## src/rtl/gpr_pkg.sv

```systemverilog
// rtl/gpr_pkg.sv - shared types and constants for the GPR write-back path
package gpr_pkg;
  localparam int GPR_AW = 5;
  localparam int GPR_DW = 32;

  typedef logic [GPR_AW-1:0] gpr_addr_t;

  localparam gpr_addr_t          REG_ZERO    = 5'd0;
  localparam gpr_addr_t          REG_OF      = 5'd30;
  localparam logic [GPR_DW-1:0]  OF_FLAG_VAL = 32'd1;

  typedef struct packed {
    gpr_addr_t         addr;
    logic [GPR_DW-1:0] data;
  } wb_req_t;

  localparam int REQ_W = $bits(wb_req_t);
endpackage

```

## src/rtl/gpr_wb_fifo.sv

```systemverilog
// rtl/gpr_wb_fifo.sv - DEPTH-entry synchronous FIFO of write-back requests
// Push when full and pop when empty are ignored; pointers wrap modulo DEPTH (power of 2).
module gpr_wb_fifo
  import gpr_pkg::*;
#(
  parameter int DEPTH = 2
) (
  input  logic                          clk,
  input  logic                          rst,
  input  logic                          push,
  input  logic [REQ_W-1:0]              din,
  input  logic                          pop,
  output logic [REQ_W-1:0]              dout,
  output logic                          full,
  output logic                          empty,
  output logic [$clog2(DEPTH+1)-1:0]    count
);
  localparam int PW = (DEPTH > 1) ? $clog2(DEPTH) : 1;
  localparam int CW = $clog2(DEPTH + 1);

  logic [REQ_W-1:0] mem_q [DEPTH];
  logic [REQ_W-1:0] mem_d [DEPTH];
  logic [PW-1:0]    wr_ptr_q, wr_ptr_d;
  logic [PW-1:0]    rd_ptr_q, rd_ptr_d;
  logic [CW-1:0]    count_q, count_d;
  logic             do_push, do_pop;

  always_comb begin
    do_push  = push & (count_q != CW'(DEPTH));
    do_pop   = pop & (count_q != '0);
    mem_d    = mem_q;
    wr_ptr_d = wr_ptr_q;
    rd_ptr_d = rd_ptr_q;
    count_d  = count_q;
    if (do_push) begin
      mem_d[wr_ptr_q] = din;
      wr_ptr_d        = wr_ptr_q + PW'(1);
    end
    if (do_pop) begin
      rd_ptr_d = rd_ptr_q + PW'(1);
    end
    case ({do_push, do_pop})
      2'b10:   count_d = count_q + CW'(1);
      2'b01:   count_d = count_q - CW'(1);
      default: count_d = count_q;
    endcase
  end

  always_ff @(posedge clk) begin
    if (rst) begin
      wr_ptr_q <= '0;
      rd_ptr_q <= '0;
      count_q  <= '0;
    end else begin
      wr_ptr_q <= wr_ptr_d;
      rd_ptr_q <= rd_ptr_d;
      count_q  <= count_d;
    end
  end

  // Storage needs no reset: count gates every read of it.
  always_ff @(posedge clk) begin
    mem_q <= mem_d;
  end

  assign dout  = mem_q[rd_ptr_q];
  assign full  = (count_q == CW'(DEPTH));
  assign empty = (count_q == '0);
  assign count = count_q;
endmodule

```

## src/rtl/gpr_wb_ctrl.sv

```systemverilog
// rtl/gpr_wb_ctrl.sv - GPR write-back controller: ALU/LSU merge, overflow flag write, busy scoreboard
// Define GPR_WB_BYPASS_EN to let an LSU word skip an empty FIFO when the ALU is idle.
module gpr_wb_ctrl
  import gpr_pkg::*;
#(
  parameter int DEPTH = 2,
  parameter int DW    = 32
) (
  input  logic          clk,
  input  logic          rst,
  input  logic          alu_valid,
  input  logic [4:0]    alu_waddr,
  input  logic [DW-1:0] alu_wdata,
  input  logic          alu_of,
  input  logic          lsu_valid,
  output logic          lsu_ready,
  input  logic [4:0]    lsu_waddr,
  input  logic [DW-1:0] lsu_wdata,
  input  logic          issue_valid,
  input  logic [4:0]    issue_waddr,
  input  logic [4:0]    rd_addr1,
  input  logic [4:0]    rd_addr2,
  output logic          stall,
  output logic          reg_we,
  output logic [4:0]    reg_waddr,
  output logic [DW-1:0] reg_wdata,
  output logic [31:0]   busy_vec
);
  localparam int CW = $clog2(DEPTH + 1);

  logic          reg_we_q, reg_we_d;
  gpr_addr_t     reg_waddr_q, reg_waddr_d;
  logic [DW-1:0] reg_wdata_q, reg_wdata_d;
  logic [31:0]   busy_q, busy_d;

  logic          lsu_acc, lsu_byp, fifo_push, fifo_pop;
  logic          fifo_full, fifo_empty;
  logic [CW-1:0] fifo_count;
  logic [REQ_W-1:0] fifo_dout;
  wb_req_t       head, lsu_req;
  logic          clr_en;
  gpr_addr_t     clr_addr;

  assign lsu_ready = (fifo_count != CW'(DEPTH)) & ~rst;
  assign lsu_acc   = lsu_valid & lsu_ready;
  assign lsu_req   = '{addr: lsu_waddr, data: lsu_wdata};
  assign head      = wb_req_t'(fifo_dout);

`ifdef GPR_WB_BYPASS_EN
  assign lsu_byp = lsu_acc & fifo_empty & ~alu_valid;
`else
  assign lsu_byp = 1'b0;
`endif

  assign fifo_push = lsu_acc & ~lsu_byp & ~fifo_full;
  assign fifo_pop  = ~alu_valid & ~fifo_empty;

  gpr_wb_fifo #(.DEPTH(DEPTH)) u_fifo (
    .clk   (clk),
    .rst   (rst),
    .push  (fifo_push),
    .din   (lsu_req),
    .pop   (fifo_pop),
    .dout  (fifo_dout),
    .full  (fifo_full),
    .empty (fifo_empty),
    .count (fifo_count)
  );

  always_comb begin
    reg_we_d    = 1'b0;
    reg_waddr_d = reg_waddr_q;
    reg_wdata_d = reg_wdata_q;
    clr_en      = 1'b0;
    clr_addr    = REG_ZERO;
    if (alu_valid) begin
      reg_waddr_d = alu_of ? REG_OF : alu_waddr;
      reg_wdata_d = alu_of ? OF_FLAG_VAL : alu_wdata;
      reg_we_d    = (reg_waddr_d != REG_ZERO);
    end else if (fifo_pop) begin
      reg_waddr_d = head.addr;
      reg_wdata_d = head.data;
      reg_we_d    = (head.addr != REG_ZERO);
      clr_en      = 1'b1;
      clr_addr    = head.addr;
    end else if (lsu_byp) begin
      reg_waddr_d = lsu_waddr;
      reg_wdata_d = lsu_wdata;
      reg_we_d    = (lsu_waddr != REG_ZERO);
      clr_en      = 1'b1;
      clr_addr    = lsu_waddr;
    end

    // Clear first so a same-cycle issue to the retiring register stays busy.
    busy_d = busy_q;
    if (clr_en) busy_d[clr_addr] = 1'b0;
    if (issue_valid && issue_waddr != REG_ZERO) busy_d[issue_waddr] = 1'b1;
  end

  always_ff @(posedge clk) begin
    if (rst) begin
      reg_we_q    <= 1'b0;
      reg_waddr_q <= REG_ZERO;
      reg_wdata_q <= '0;
      busy_q      <= '0;
    end else begin
      reg_we_q    <= reg_we_d;
      reg_waddr_q <= reg_waddr_d;
      reg_wdata_q <= reg_wdata_d;
      busy_q      <= busy_d;
    end
  end

  assign stall     = busy_q[rd_addr1] | busy_q[rd_addr2];
  assign reg_we    = reg_we_q;
  assign reg_waddr = reg_waddr_q;
  assign reg_wdata = reg_wdata_q;
  assign busy_vec  = busy_q;
endmodule

```

## config.mk

```make
export PLATFORM = asap7
export DESIGN_NAME = gpr_wb_ctrl
export DESIGN_NICKNAME = d
export VERILOG_FILES = /design/src/rtl/gpr_pkg.sv /design/src/rtl/gpr_wb_fifo.sv /design/src/rtl/gpr_wb_ctrl.sv
export SDC_FILE = /design/constraint.sdc
export NUM_CORES = 1
export LEC_CHECK = 0
export ABC_AREA = 0
export BUFFER_PORTS_ARGS = -buffer_cell BUFx2_ASAP7_75t_R
export CAP_MARGIN = 30
export CORE_MARGIN = 1.5
export CORE_UTILIZATION = 30
export CORNER = WC
export CTS_BUF_LIST = BUFx4_ASAP7_75t_R BUFx8_ASAP7_75t_R
export DETAILED_ROUTE_END_ITERATION = 8
export GPL_TIMING_DRIVEN = 0
export RECOVER_POWER = 50
export SYNTH_ARGS = -nofsm -noshare
export SYNTH_HDL_FRONTEND = slang
export SYNTH_SLANG_ARGS = --single-unit
```

## constraint.sdc

```tcl
# times in ps, capacitances in fF
create_clock -name clk -period 650 [get_ports clk]
set_input_delay 130 -clock clk [delete_from_list [all_inputs] [get_ports clk]]
set_output_delay 130 -clock clk [all_outputs]
set_load 1 [all_outputs]
```

Word-level counts from Yosys, hierarchy flattened:

Cells that the tools add are included.

* bitwise logic cells: 16
* equality and inequality tests: 4
* reduce and logical (&&, ||, !) cells: 11
* magnitude comparators: 9
* multiplexer cells: 29
* add/subtract/negate cells: 4

Operators by type and width (number)
* $mux 32: 5
* $mux 37: 4
* $bwmux 74: 1
* $demux 37 s1: 1
* $and 32x32->32: 1
* $not 32->32: 1
* $or 32x32->32: 1
* $mux 5: 5
* $lt 5x6->1 const B: 4
* $reduce_bool 5->1: 3
* $bmux 1 s5: 2
* $demux 1 s5: 2
* $ge 5x1->1 const B: 2
* $mux 1: 8
* $and 1x1->1: 6
* $reduce_bool 2->1: 3
* $eq 2x2->1 const B: 2
* $ge 2x2->1 const B: 2
* $logic_and 1x1->1: 4
* $not 1->1: 4
* $not 1->2: 2
* $pmux 2 s2: 1
* $add 1x1->1 const B: 2
* $add 2x1->2 const B: 1
* other kinds (6): 6

* logic and storage cells: 82
* output and inout bits: 72
* bits of input ports: 95
* flip-flop bits (word level): 148

Longest topological paths before layout:

Gate-level depths: netlist of the first run.

* depth in word-level cells: 15
* gate-level depth with buffers: 10

By module:

From an unflattened synthesis of the first run, not the netlist that was laid out.

* cells, all modules: 987
* area, all modules: 115.721 um^2

By module, submodules not included
* gpr_wb_ctrl: cells an instance 598, times used 1, area each 64.662 um^2
* gpr_wb_fifo: cells an instance 389, times used 1, area each 51.059 um^2

Worst setup path before layout of the first run:

Ideal clock, no wire load.

* kind: input -> output
* from: in rd_addr2[0]
* to: out stall
* buffers on the path: 1
* data required time: 520.0 ps
* arrival time: 378.9 ps
* setup slack: 141.1 ps
* cell stages on the path: 7
* cell sequence: BUFx4f NAND2x1 OA211x2 OR3x1 AO21x1 AO21x1 AO22x2

* longest elaborated chain between the ends: 3

Ends and longest elaborated chain
* start, declared: RTL line gpr_wb_ctrl.sv:22 `input logic [4:0] rd_addr2,`
* $bmux 1 s5: RTL line gpr_wb_ctrl.sv:114 `assign stall = busy_q[rd_addr1] | busy_q[rd_addr2];`
* $mux 1 (implied by the code): RTL line gpr_wb_ctrl.sv:114
* $or 1x1->1: RTL line gpr_wb_ctrl.sv:114
* end, declared: RTL line gpr_wb_ctrl.sv:23 `output logic stall,`

Every way passes these cells. The select of a mux whose other input is x is not followed.

Final worst setup path of the first run:

* from: reg busy_q[9] (netlist: busy_vec[9])
* to: out stall

* longest elaborated chain between the ends: 3
* elaborated cells on any way between the ends: 5
* classes of those cells: 4 x mux; 1 x bitwise

Ends and longest elaborated chain
* start, declared: RTL line gpr_wb_ctrl.sv:34 `logic [31:0] busy_q, busy_d;`
* start signal, assigned: RTL line gpr_wb_ctrl.sv:110 `busy_q <= busy_d;`
* $bmux 1 s5: RTL line gpr_wb_ctrl.sv:114
* $mux 1 (implied by the code): RTL line gpr_wb_ctrl.sv:114
* $or 1x1->1 *: RTL line gpr_wb_ctrl.sv:114

Mark *: on every way between the ends. The rest lies on a longest branch, timed or not. The select of a mux whose other input is x is not followed.

==> results of run 1 <==
## cells by family (layout without fill, tap and decap cells)
group	count (synthesis)	after routing	share of synthesized area, %
simple gates	276	276	22.9
compound gates	301	301	28.2
xor+xnor	3	3	0.435
flops	148	148	39.0
buf+inv	148	341	9.46
## synth_stat cells, types with 2 or more instances
library cell	instances	area [sq um]
DFFHQNx1	148	43.2
AO21x1	146	12.8
INVx1	89	3.89
NOR2x1	86	7.52
AND2x2	71	6.21
OA21x2	59	6.02
NAND2x1	41	3.59
OA211x2	36	4.20
OR3x1	34	2.97
OAI22x1	30	4.37
BUFx2	26	1.90
AOI21x1	15	1.75
AND3x1	14	1.22
NOR2x2	14	2.04
BUFx3	13	1.14
BUFx12f	8	2.10
OR4x1	8	0.816
BUFx4f	5	0.583
BUFx6f	5	0.729
OAI21x1	5	0.583
AOI211x1	3	0.525
OR2x2	3	0.262
XNOR2x2	3	0.481
AO21x2	2	0.204
OA222x2	2	0.350
## worst reg2reg max path, stage by stage, from the launching register on
cell and delay, ps:
DFFHQNx1 103, INVx1 39, OA21x2 41, BUFx2 32, NAND2x1 30, NOR2x2 20, BUFx2 75, BUFx2 77
AO21x2 46
## registers in the layout, indices dropped and copies added (netlist names)
signal,flops
u_fifo.count,2
u_fifo.wr_ptr_q,1
u_fifo.rd_ptr_q,1
reg_we,1
busy_vec,32
u_fifo.mem_q,74
reg_wdata,32
reg_waddr,5
## per-stage QoR
| step | instances | hold WS (ps) | util (%) | power [mW] | area [sq um] |
|---|---|---|---|---|---|
| after global routing | 1209 | 29.8 | 35.9 | 0.663 | 130 |
| final | 1209 | 39.0 | 35.9 | 0.642 | 130 |
| after global placement | 1177 | 87.3 | 34.9 | 0.478 | 126 |
| after detailed placement | 1177 | 88.2 | 34.9 | 0.479 | 126 |
| after CTS | 1209 | 35.0 | 36.2 | 0.647 | 131 |
| after floorplan | 876 | 76.4 | - | 0.444 | 111 |
## how the worst max path moves through the flow
stage	depth (start not counted)	endpoint	from	slack (ps)
2_1_floorplan	7	stall	rd_addr2[0]	141
3_3_place_gp	9	stall	rd_addr1[0]	50
3_5_place_dp	9	stall	rd_addr1[0]	50
4_1_cts	7	stall	busy_vec[11]	31
5_1_grt	7	stall	busy_vec[29]	12
6_report	7	stall	busy_vec[9]	32
## routing by layer
metal	vias up	share of wire [%]	GRT usage [%]	wire [um]
M3	415	45	12.8	1260
M7	-	0	0	0
M6	0	0	0	0
M4	81	9.2	2.55	257
M1	3300	-	-	-
M2	4406	42	15.9	1170
M5	0	3.4	1.84	94
## cells in the final DEF, fill, tap and decap left out
cell,netlist,final
AO21x1,146,146
INVx6,0,1
XNOR2x2,3,3
OA222x2,2,2
OAI22x1,30,30
BUFx12f,8,5
OR2x2,3,3
NOR2x1,86,86
AO21x2,2,2
CKINVDCx5p33,0,1
OR3x1,34,34
AOI211x1,3,3
AND2x2,71,71
AO22x1,1,1
INVx3,1,5
NAND2x1,41,42
AND3x1,14,16
BUFx4,0,3
DFFHQNx1,148,148
BUFx8,0,19
BUFx6f,5,4
NOR2x2,14,14
AND4x1,1,1
INVx5,0,1
AO32x1,1,1
INVx4,0,3
AOI21x1,15,15
BUFx2,26,198
NOR3x1,1,1
INVx1,89,90
OAI21x1,5,5
OA211x2,36,36
BUFx4f,5,4
BUFx3,13,7
OR4x1,8,8
OA21x2,59,59
AO22x2,1,1
## where the power goes
group | switching, mW | leakage (nW) | internal (mW)
logic | 0.0799 | 1180 | 0.0955
clock network | 0.0830 | 81.9 | 0.0899
registers | 0.0235 | 420 | 0.268
## cell type report
class	count	area [sq um]	share of cell area, %
plain buffers	57	5.67	4.36
clock buffers	22	3.63	2.79
clock inverters	10	1.09	0.840
inverters	91	4.01	3.08
multi-input cells	580	56.8	43.6
flip-flops and latches	148	43.2	33.1
well taps	140	4.08	3.14
repair buffers	161	11.7	9.01
==> run summary, run 1 <==
First DRT Iteration DRCs - 157
DIE HEIGHT - 22.2 um
CTS Root Cell - BUFx4
Longest Clk Path Bufs - 2
Cell mode on critical path - OR3x1
I/O Buffers - 161
Tot GR Track Use - 6.75%
Clock transition at path regs - 27 ps
Avg Inst Size Synth - 0.126 sq um
DR WL/cell - 2.30 um
DR DRC count - 0
Final hold violation count - 0
R2r startpoint - u_fifo.count[0]
Post-route clock period utilization - 95.1%
HPWL after detailed placement - 2.18 mm
Grt ovf - 0
Worst-Skew Late Latency - 117 ps
Hold Path Class - input pin to flip-flop
Final slew viol count - 0
Startpoint Class - flip-flop
Mapped Area - 111 sq um
Minimum clock period - 618 ps
Die W - 22.2 um
TritonRoute pass-1 iters - 4
Final #Nets - 1151
Hold Crit Start - rst
Crit-path max cell delay - 110 ps
CP required - 520 ps
Critical path's slowest cell - DFFHQNx1
TritonCTS buffer count - 17
Place WS - 50.4 ps
R2R setup slack - 165 ps
Critical path, cell by cell - NAND2x1 > OA211x2 > OR3x1 > AND3x1 > OR3x1 > AO22x2 > BUFx2
Via count of the first global-routing pass - 7490
Crit Path Category - flip-flop to primary output
Hold path cells - 2
Antenna diode count - 0
Reg-to-reg endpoint - u_fifo.mem_q[19]
Unique masters post-synth - 35
Total clock sinks - 148
Area growth, synth to finish - 17.7%
CP Capture Type - primary output
GPL Wtd Cong - 0.548
Hold Path End - busy_vec[9]
RSZ-0062 raised after global routing - no
Pleak - 1680 nW
Largest net degree at the start of global routing - 17
CP delay by family, top - simple AND/OR/NAND/NOR gates
CTS Hold Bufs - 0
Worst-path fanout max - 4
Setup TNS - 0 ps
Vias per cell - 6.78
Max_cap viols - 0
Most used DFF post-synth - DFFHQNx1
Seq/Total Area, Yosys - 39.0%
Outcome - completed
Worst VDD drop - 0.00174 V
Global-route wire length before repair - 4.15 mm
Post-cts resize count - 0
Slew HR - 61.2%
Top Ports - 167
Number of routed nets with antenna violations - 0
Setup WS post-layout - 31.7 ps
# fillers - 1833
Die area - 493 sq um
Vias - 8202
Layout cell share with drive strength beyond 1 - 41.3%
Worst Path Buf+Inv - 1
Fmax - 1620 MHz
Post-CTS Repair Setup Buffers - 0
Cells on worst reg2reg path - 8
CTS tree - done
Yosys warning total - 1
Area of the core - 362 sq um
H-tree depth - 4
Clock Skew - 7.72 ps
Mapped Nets - 971
Crit path DAT - 488 ps
Yosys reg bits - 148
Slew @ Worst Pin - 124 ps
Final number of setup-violating endpoints - 0
FP Rows - 70
Post-Syn Instances - 876
Effective utilization at floorplan - 30.5%
Total Wirelength - 2.78 mm
Pwr/cell area - 4930 nW/um^2
Ys async rst share - 0%
(Power assumes the default switching activity.)
==> run 2, diff against run 1 <==
Settings changed: CORE_UTILIZATION 30 to 45, PLACE_DENSITY from default to 0.68.
==> run 2 against run 1 <==
  * Die area fell by 29%
  * Sequential share of layout area barely moved
  * Critical path depth did not move
  * Highest routed layer unchanged
==> run summary, run 2 (synthesized netlist as in run 1, its figures left out) <==
First DRT Iteration DRCs - 211 (+34%)
Critical path's slowest cell - DFFHQNx1
Grt ovf - 0 (unchanged)
Final number of setup-violating endpoints - 0 (unchanged)
Cell mode on critical path - OR3x1
CP delay by family, top - simple AND/OR/NAND/NOR gates
Number of routed nets with antenna violations - 0 (unchanged)
Cell area after layout - 130 sq um (about the same)
DR WL/cell - 2.18 um (-5.4%)
Clock Skew - 8.17 ps (+0.451 ps)
Effective utilization at floorplan - 45.9% (+15 points)
Longest Clk Path Bufs - 2 (unchanged)
Via count of the first global-routing pass - 7682 (+2.6%)
CTS Hold Bufs - 0 (unchanged)
RSZ-0062 raised after global routing - no
Setup TNS - 0 ps (unchanged)
HPWL after detailed placement - 2.01 mm (-7.8%)
CTS Root Cell - BUFx4
I/O Buffers - 161 (unchanged)
Max_cap viols - 0 (unchanged)
Area growth, synth to finish - 17.8% (about the same)
Minimum clock period - 619 ps (+0.928 ps)
Post-route clock period utilization - 95.3% (+0.14 points)
Area of the core - 241 sq um (-33%)
DIE HEIGHT - 18.7 um (-16%)
Die area - 349 sq um (-29%)
Worst-Skew Late Latency - 118 ps (about the same)
Place WS - 46.7 ps (-3.72 ps)
Layout cell share with drive strength beyond 1 - 41.3% (-0.055 points)
Die W - 18.7 um (-16%)
Total Wirelength - 2.57 mm (-7.5%)
Pleak - 1690 nW (+0.25%)
Fmax - 1620 MHz (-0.15%)
GRT M2 Usage - 20.2% (+4.3 points)
Crit-path max cell delay - 110 ps (about the same)
Gr busiest metal - M2
Antenna diode count - 0 (unchanged)
# fillers - 1367 (-25%)
Largest net degree at the start of global routing - 17 (unchanged)
CP Capture Type - primary output
Startpoint Class - flip-flop
GR Util M3 - 17.6% (+4.8 points)
Final slew viol count - 0 (unchanged)
Setup WS post-layout - 30.8 ps (-0.928 ps)
TritonRoute pass-1 iters - 4 (unchanged)
Vias - 8286 (+1.0%)
Top Ports - 167 (unchanged)
Post-CTS Repair Setup Buffers - 0 (unchanged)
Hold Path Class - input pin to flip-flop
Post-cts resize count - 0 (unchanged)
Final #Nets - 1151 (unchanged)
GPL Wtd Cong - 0.549 (+0.24%)
Tot GR Track Use - 8.93% (+2.2 points)
Global-route wire length before repair - 3.95 mm (-4.8%)
Slew HR - 60.0% (-1.1 points)
Worst Path Buf+Inv - 1 (unchanged)
Most common cell after layout, fill and taps aside - BUFx2
Final hold violation count - 0 (unchanged)
Outcome - completed
FP Rows - 57 (-19%)
Worst VDD drop - 0.00163 V (-6.0%)
Critical path, cell by cell - NAND2x1 > OA211x2 > OR3x1 > AND3x1 > OR3x1 > AO22x2 > BUFx2
Most frequent cells in the layout - BUFx2, DFFHQNx1, AO21x1
Crit Path Category - flip-flop to primary output
Slew @ Worst Pin - 128 ps (+3.67 ps)
Crit path DAT - 489 ps (about the same)
Total Power - 0.638 mW (-0.62%)
DR DRC count - 0 (unchanged)
Pwr/cell area - 4890 nW/um^2 (-0.68%)
Largest Register - u_fifo.mem_q
M4 Resource Use GR - 3.07% (+0.52 points)
Clock transition at path regs - 29 ps (+2 ps)
Total clock sinks - 148 (unchanged)
Vias per cell - 7.01 (+3.3%)
H-tree depth - 4 (unchanged)
Max FFs per register - 74 (unchanged)
Final core occ - 54.1% (+18 points)
Worst-path fanout max - 4 (unchanged)
CTS tree - done
TritonCTS buffer count - 17 (unchanged)
CP required - 520 ps (about the same)
DP Area - 126 sq um (-0.60%)
run 2: cell types whose count changed in the layout (fill, tap and decap cells not counted), moves of 2 or more:
| cell | before | now |
|---|---|---|
| BUFx8 | 19 | 16 |
| CKINVDCx6p67 | 0 | 3 |
| INVx3 | 5 | 3 |
| BUFx4 | 3 | 1 |
run 2: per-layer routing:
metal	wire [um]	vias to the layer above	part of all wire [%]
M6	0	0	0
M7	0	-	0
M1	-	3299	-
M2	1050	4435	41
M4	216	112	8.4
M3	1200	440	47
M5	112	0	4.4
run 2: power by group:
part           switching (mW)  leakage (nW)  internal [mW]
clock                  0.0912          79.5         0.0790
combinational          0.0790          1190         0.0955
sequential             0.0235           420          0.268
run 2: path summary, 6_finish.rpt:
path                                   endpoint  slack, ps  depth (start not counted)            start
worst max-delay path                      stall         31                          7     busy_vec[11]
worst min-delay path               busy_vec[12]         37                          2              rst
worst max register to register  u_fifo.mem_q[5]        170                          9  u_fifo.count[0]
worst min register to register      busy_vec[0]         79                          1      busy_vec[0]
run 2: worst reg2reg max path, stage by stage (launching register included):
cell and delay (ps):
DFFHQNx1 104, INVx1 38, OA21x2 44, BUFx2 36
NAND2x1 42, NOR2x2 26, BUFx2 68, BUFx12f 55
NOR2x1 22, AO21x1 25
run 2: final cells by class:
cell class              instances  area (sq um)  area share, %
multi-input cells             580          56.8           43.6
plain buffers                  57          5.80           4.45
well taps                     114          3.32           2.55
clock buffers                  17          2.90           2.23
flip-flops and latches        148          43.2           33.1
inverters                      91          4.01           3.08
clock inverters                14          2.54           1.95
repair buffers                161          11.7           9.01
run 2: metrics by stage:
stage | std cells | hold WS [ps]
finish | 1182 | 37.5
global route | 1182 | 31.7
CTS | 1182 | 34.3
detailed placement | 1151 | 79.6
global placement | 1151 | 78.4
floorplan | 876 | 76.4
==> run 3, diff against run 2 <==
Settings changed: CELL_PAD_IN_SITES_DETAIL_PLACEMENT from default to 1, CELL_PAD_IN_SITES_GLOBAL_PLACEMENT from default to 2, CORE_UTILIZATION 45 to 30, PLACE_DENSITY 0.68 to default, PLACE_DENSITY_LB_ADDON from default to 0.1.
==> run 3 against run 2 <==
  * Clock skew grew 0.49 ps
  * Clock power shrank 9%
  * Cell count grew 2.1%
  * Sequential power is essentially flat
  * Core utilization shrank 18 points
  * Non-clock buffer count is the same
  * Maximum frequency shrank 0.70%
==> run summary, run 3 (synthesized netlist as in run 1, its figures left out) <==
Area growth, synth to finish - 17.1%
Fmax - 1600 MHz (-0.70%)
R2r startpoint - u_fifo.count[0]
FP Rows - 70 (+23%)
Most frequent cells in the layout - BUFx2, DFFHQNx1, AO21x1
I/O Buffers - 161 (unchanged)
Grt ovf - 0 (unchanged)
Vias - 8209 (-0.93%)
HPWL after detailed placement - 2.46 mm (+22%)
Layout cell share with drive strength beyond 1 - 41.2% (-0.055 points)
Post-CTS Repair Setup Buffers - 0 (unchanged)
Largest net degree at the start of global routing - 17 (unchanged)
DP Area - 126 sq um (+0.60%)
Outcome - completed
CTS tree - done
RSZ-0062 raised after global routing - no
Max FFs per register - 74 (unchanged)
Slew @ Worst Pin - 145 ps (+17.4 ps)
Post-route clock period utilization - 95.9% (+0.67 points)
Setup TNS - 0 ps (unchanged)
DR WL/cell - 2.56 um (+18%)
Global-route wire length before repair - 4.60 mm (+16%)
Cell mode on critical path - OR3x1
Total Wirelength - 3.10 mm (+20%)
Post-cts resize count - 0 (unchanged)
Max_cap viols - 0 (unchanged)
Minimum clock period - 624 ps (+4.35 ps)
Tot GR Track Use - 7.65% (-1.3 points)
Cell area after layout - 130 sq um (-0.54%)
Final hold violation count - 0 (unchanged)
Worst Path Buf+Inv - 1 (unchanged)
TritonCTS buffer count - 17 (unchanged)
CP delay by family, top - simple AND/OR/NAND/NOR gates
DR DRC count - 0 (unchanged)
GPL Wtd Cong - 0.559 (+1.8%)
Antenna diode count - 0 (unchanged)
Worst-path fanout max - 4 (unchanged)
Die area - 493 sq um (+41%)
Crit path DAT - 494 ps (+4 ps)
TritonRoute pass-1 iters - 4 (unchanged)
Longest Clk Path Bufs - 2 (unchanged)
Pwr/cell area - 4830 nW/um^2 (-1.4%)
Final #Nets - 1151 (unchanged)
Setup crit start - busy_vec[5]
Vias per cell - 6.80 (-3.0%)
Total clock sinks - 148 (unchanged)
CP Capture Type - primary output
DIE HEIGHT - 22.2 um (+19%)
Top Ports - 167 (unchanged)
Area of the core - 362 sq um (+50%)
Final core occ - 35.8% (-18 points)
CTS Hold Bufs - 0 (unchanged)
Worst-Skew Late Latency - 119 ps (about the same)
Reg-to-reg endpoint - u_fifo.mem_q[48]
Worst setup endpoint - stall
Setup WS post-layout - 26.5 ps (-4.35 ps)
Cell depth of the worst setup path - 7 (unchanged)
Place WS - 47.4 ps (+0.750 ps)
Die W - 22.2 um (+19%)
R2R setup slack - 153 ps (-17 ps)
Largest Register - u_fifo.mem_q
CTS Root Cell - BUFx4
Clock Skew - 8.65 ps (+0.486 ps)
Final number of setup-violating endpoints - 0 (unchanged)
Crit Path Category - flip-flop to primary output
Pleak - 1680 nW (-0.31%)
CP required - 520 ps (about the same)
First DRT Iteration DRCs - 89 (-58%)
Number of routed nets with antenna violations - 0 (unchanged)
Worst VDD drop - 0.00133 V (-18%)
Final slew viol count - 0 (unchanged)
Cells on worst reg2reg path - 8 (-1)
Startpoint Class - flip-flop
Crit-path max cell delay - 111 ps (about the same)
Via count of the first global-routing pass - 8077 (+5.1%)
Clock transition at path regs - 26 ps (-3 ps)
Most common cell after layout, fill and taps aside - BUFx2
Slew HR - 54.6% (-5.4 points)
Critical path, cell by cell - NAND2x1 > OA211x2 > OR3x1 > AND3x1 > OR3x1 > AO22x2 > BUFx2
Effective utilization at floorplan - 30.5% (-15 points)
Hold Path Class - input pin to flip-flop
H-tree depth - 4 (unchanged)
Critical path's slowest cell - DFFHQNx1
run 3: metal layers:
layer	vias to the layer above	GRT usage [%]	routed length [um]	share of wire, %
M1	3298	-	-	-
M2	4444	15.9	1240	40
M3	355	16.0	1500	49
M4	112	3.06	234	7.6
M5	0	2.25	119	3.8
M6	0	0	0	0
M7	-	0	0	0
run 3: cell type report:
class	count	area, sq um
fill	2246	233
sequential	148	43.2
inverter	91	4.01
buffer	57	5.90
clock inverter	11	0.773
multi-input combinational	580	56.8
clock buffer	19	3.11
timing repair buffer	161	11.7
tap	140	4.08
run 3: worst register-to-register path: stages, from the launching register on:
cell and delay [ps]:
DFFHQNx1 106, INVx1 42, OA21x2 41, BUFx2 32, AND3x1 44, BUFx2 70
BUFx2 86, NOR2x1 32, AO21x1 36
run 3: worst min path at each step:
stage | start | depth (start not counted) | to
after floorplan | busy_vec[0] | 1 | busy_vec[0]
after global placement | busy_vec[0] | 1 | busy_vec[0]
after detailed placement | busy_vec[0] | 1 | busy_vec[0]
after CTS | rst | 2 | busy_vec[12]
after global routing | rst | 2 | busy_vec[10]
final | rst | 2 | busy_vec[12]
run 3: power by group:
part | total (mW) | internal [mW] | switching, mW
Sequential | 0.292 | 0.268 | 0.0234
Combinational | 0.178 | 0.0958 | 0.0814
Clock | 0.155 | 0.0763 | 0.0789
Total | 0.626 | 0.440 | 0.184
run 3: metrics by stage:
stage	hold WS, ps	instances	power (mW)
final	40.1	1207	0.626
after global placement	80.1	1177	0.481
after detailed placement	80.5	1177	0.482
after CTS	35.9	1207	0.634
after floorplan	76.4	876	0.444
after global routing	31.5	1207	0.649
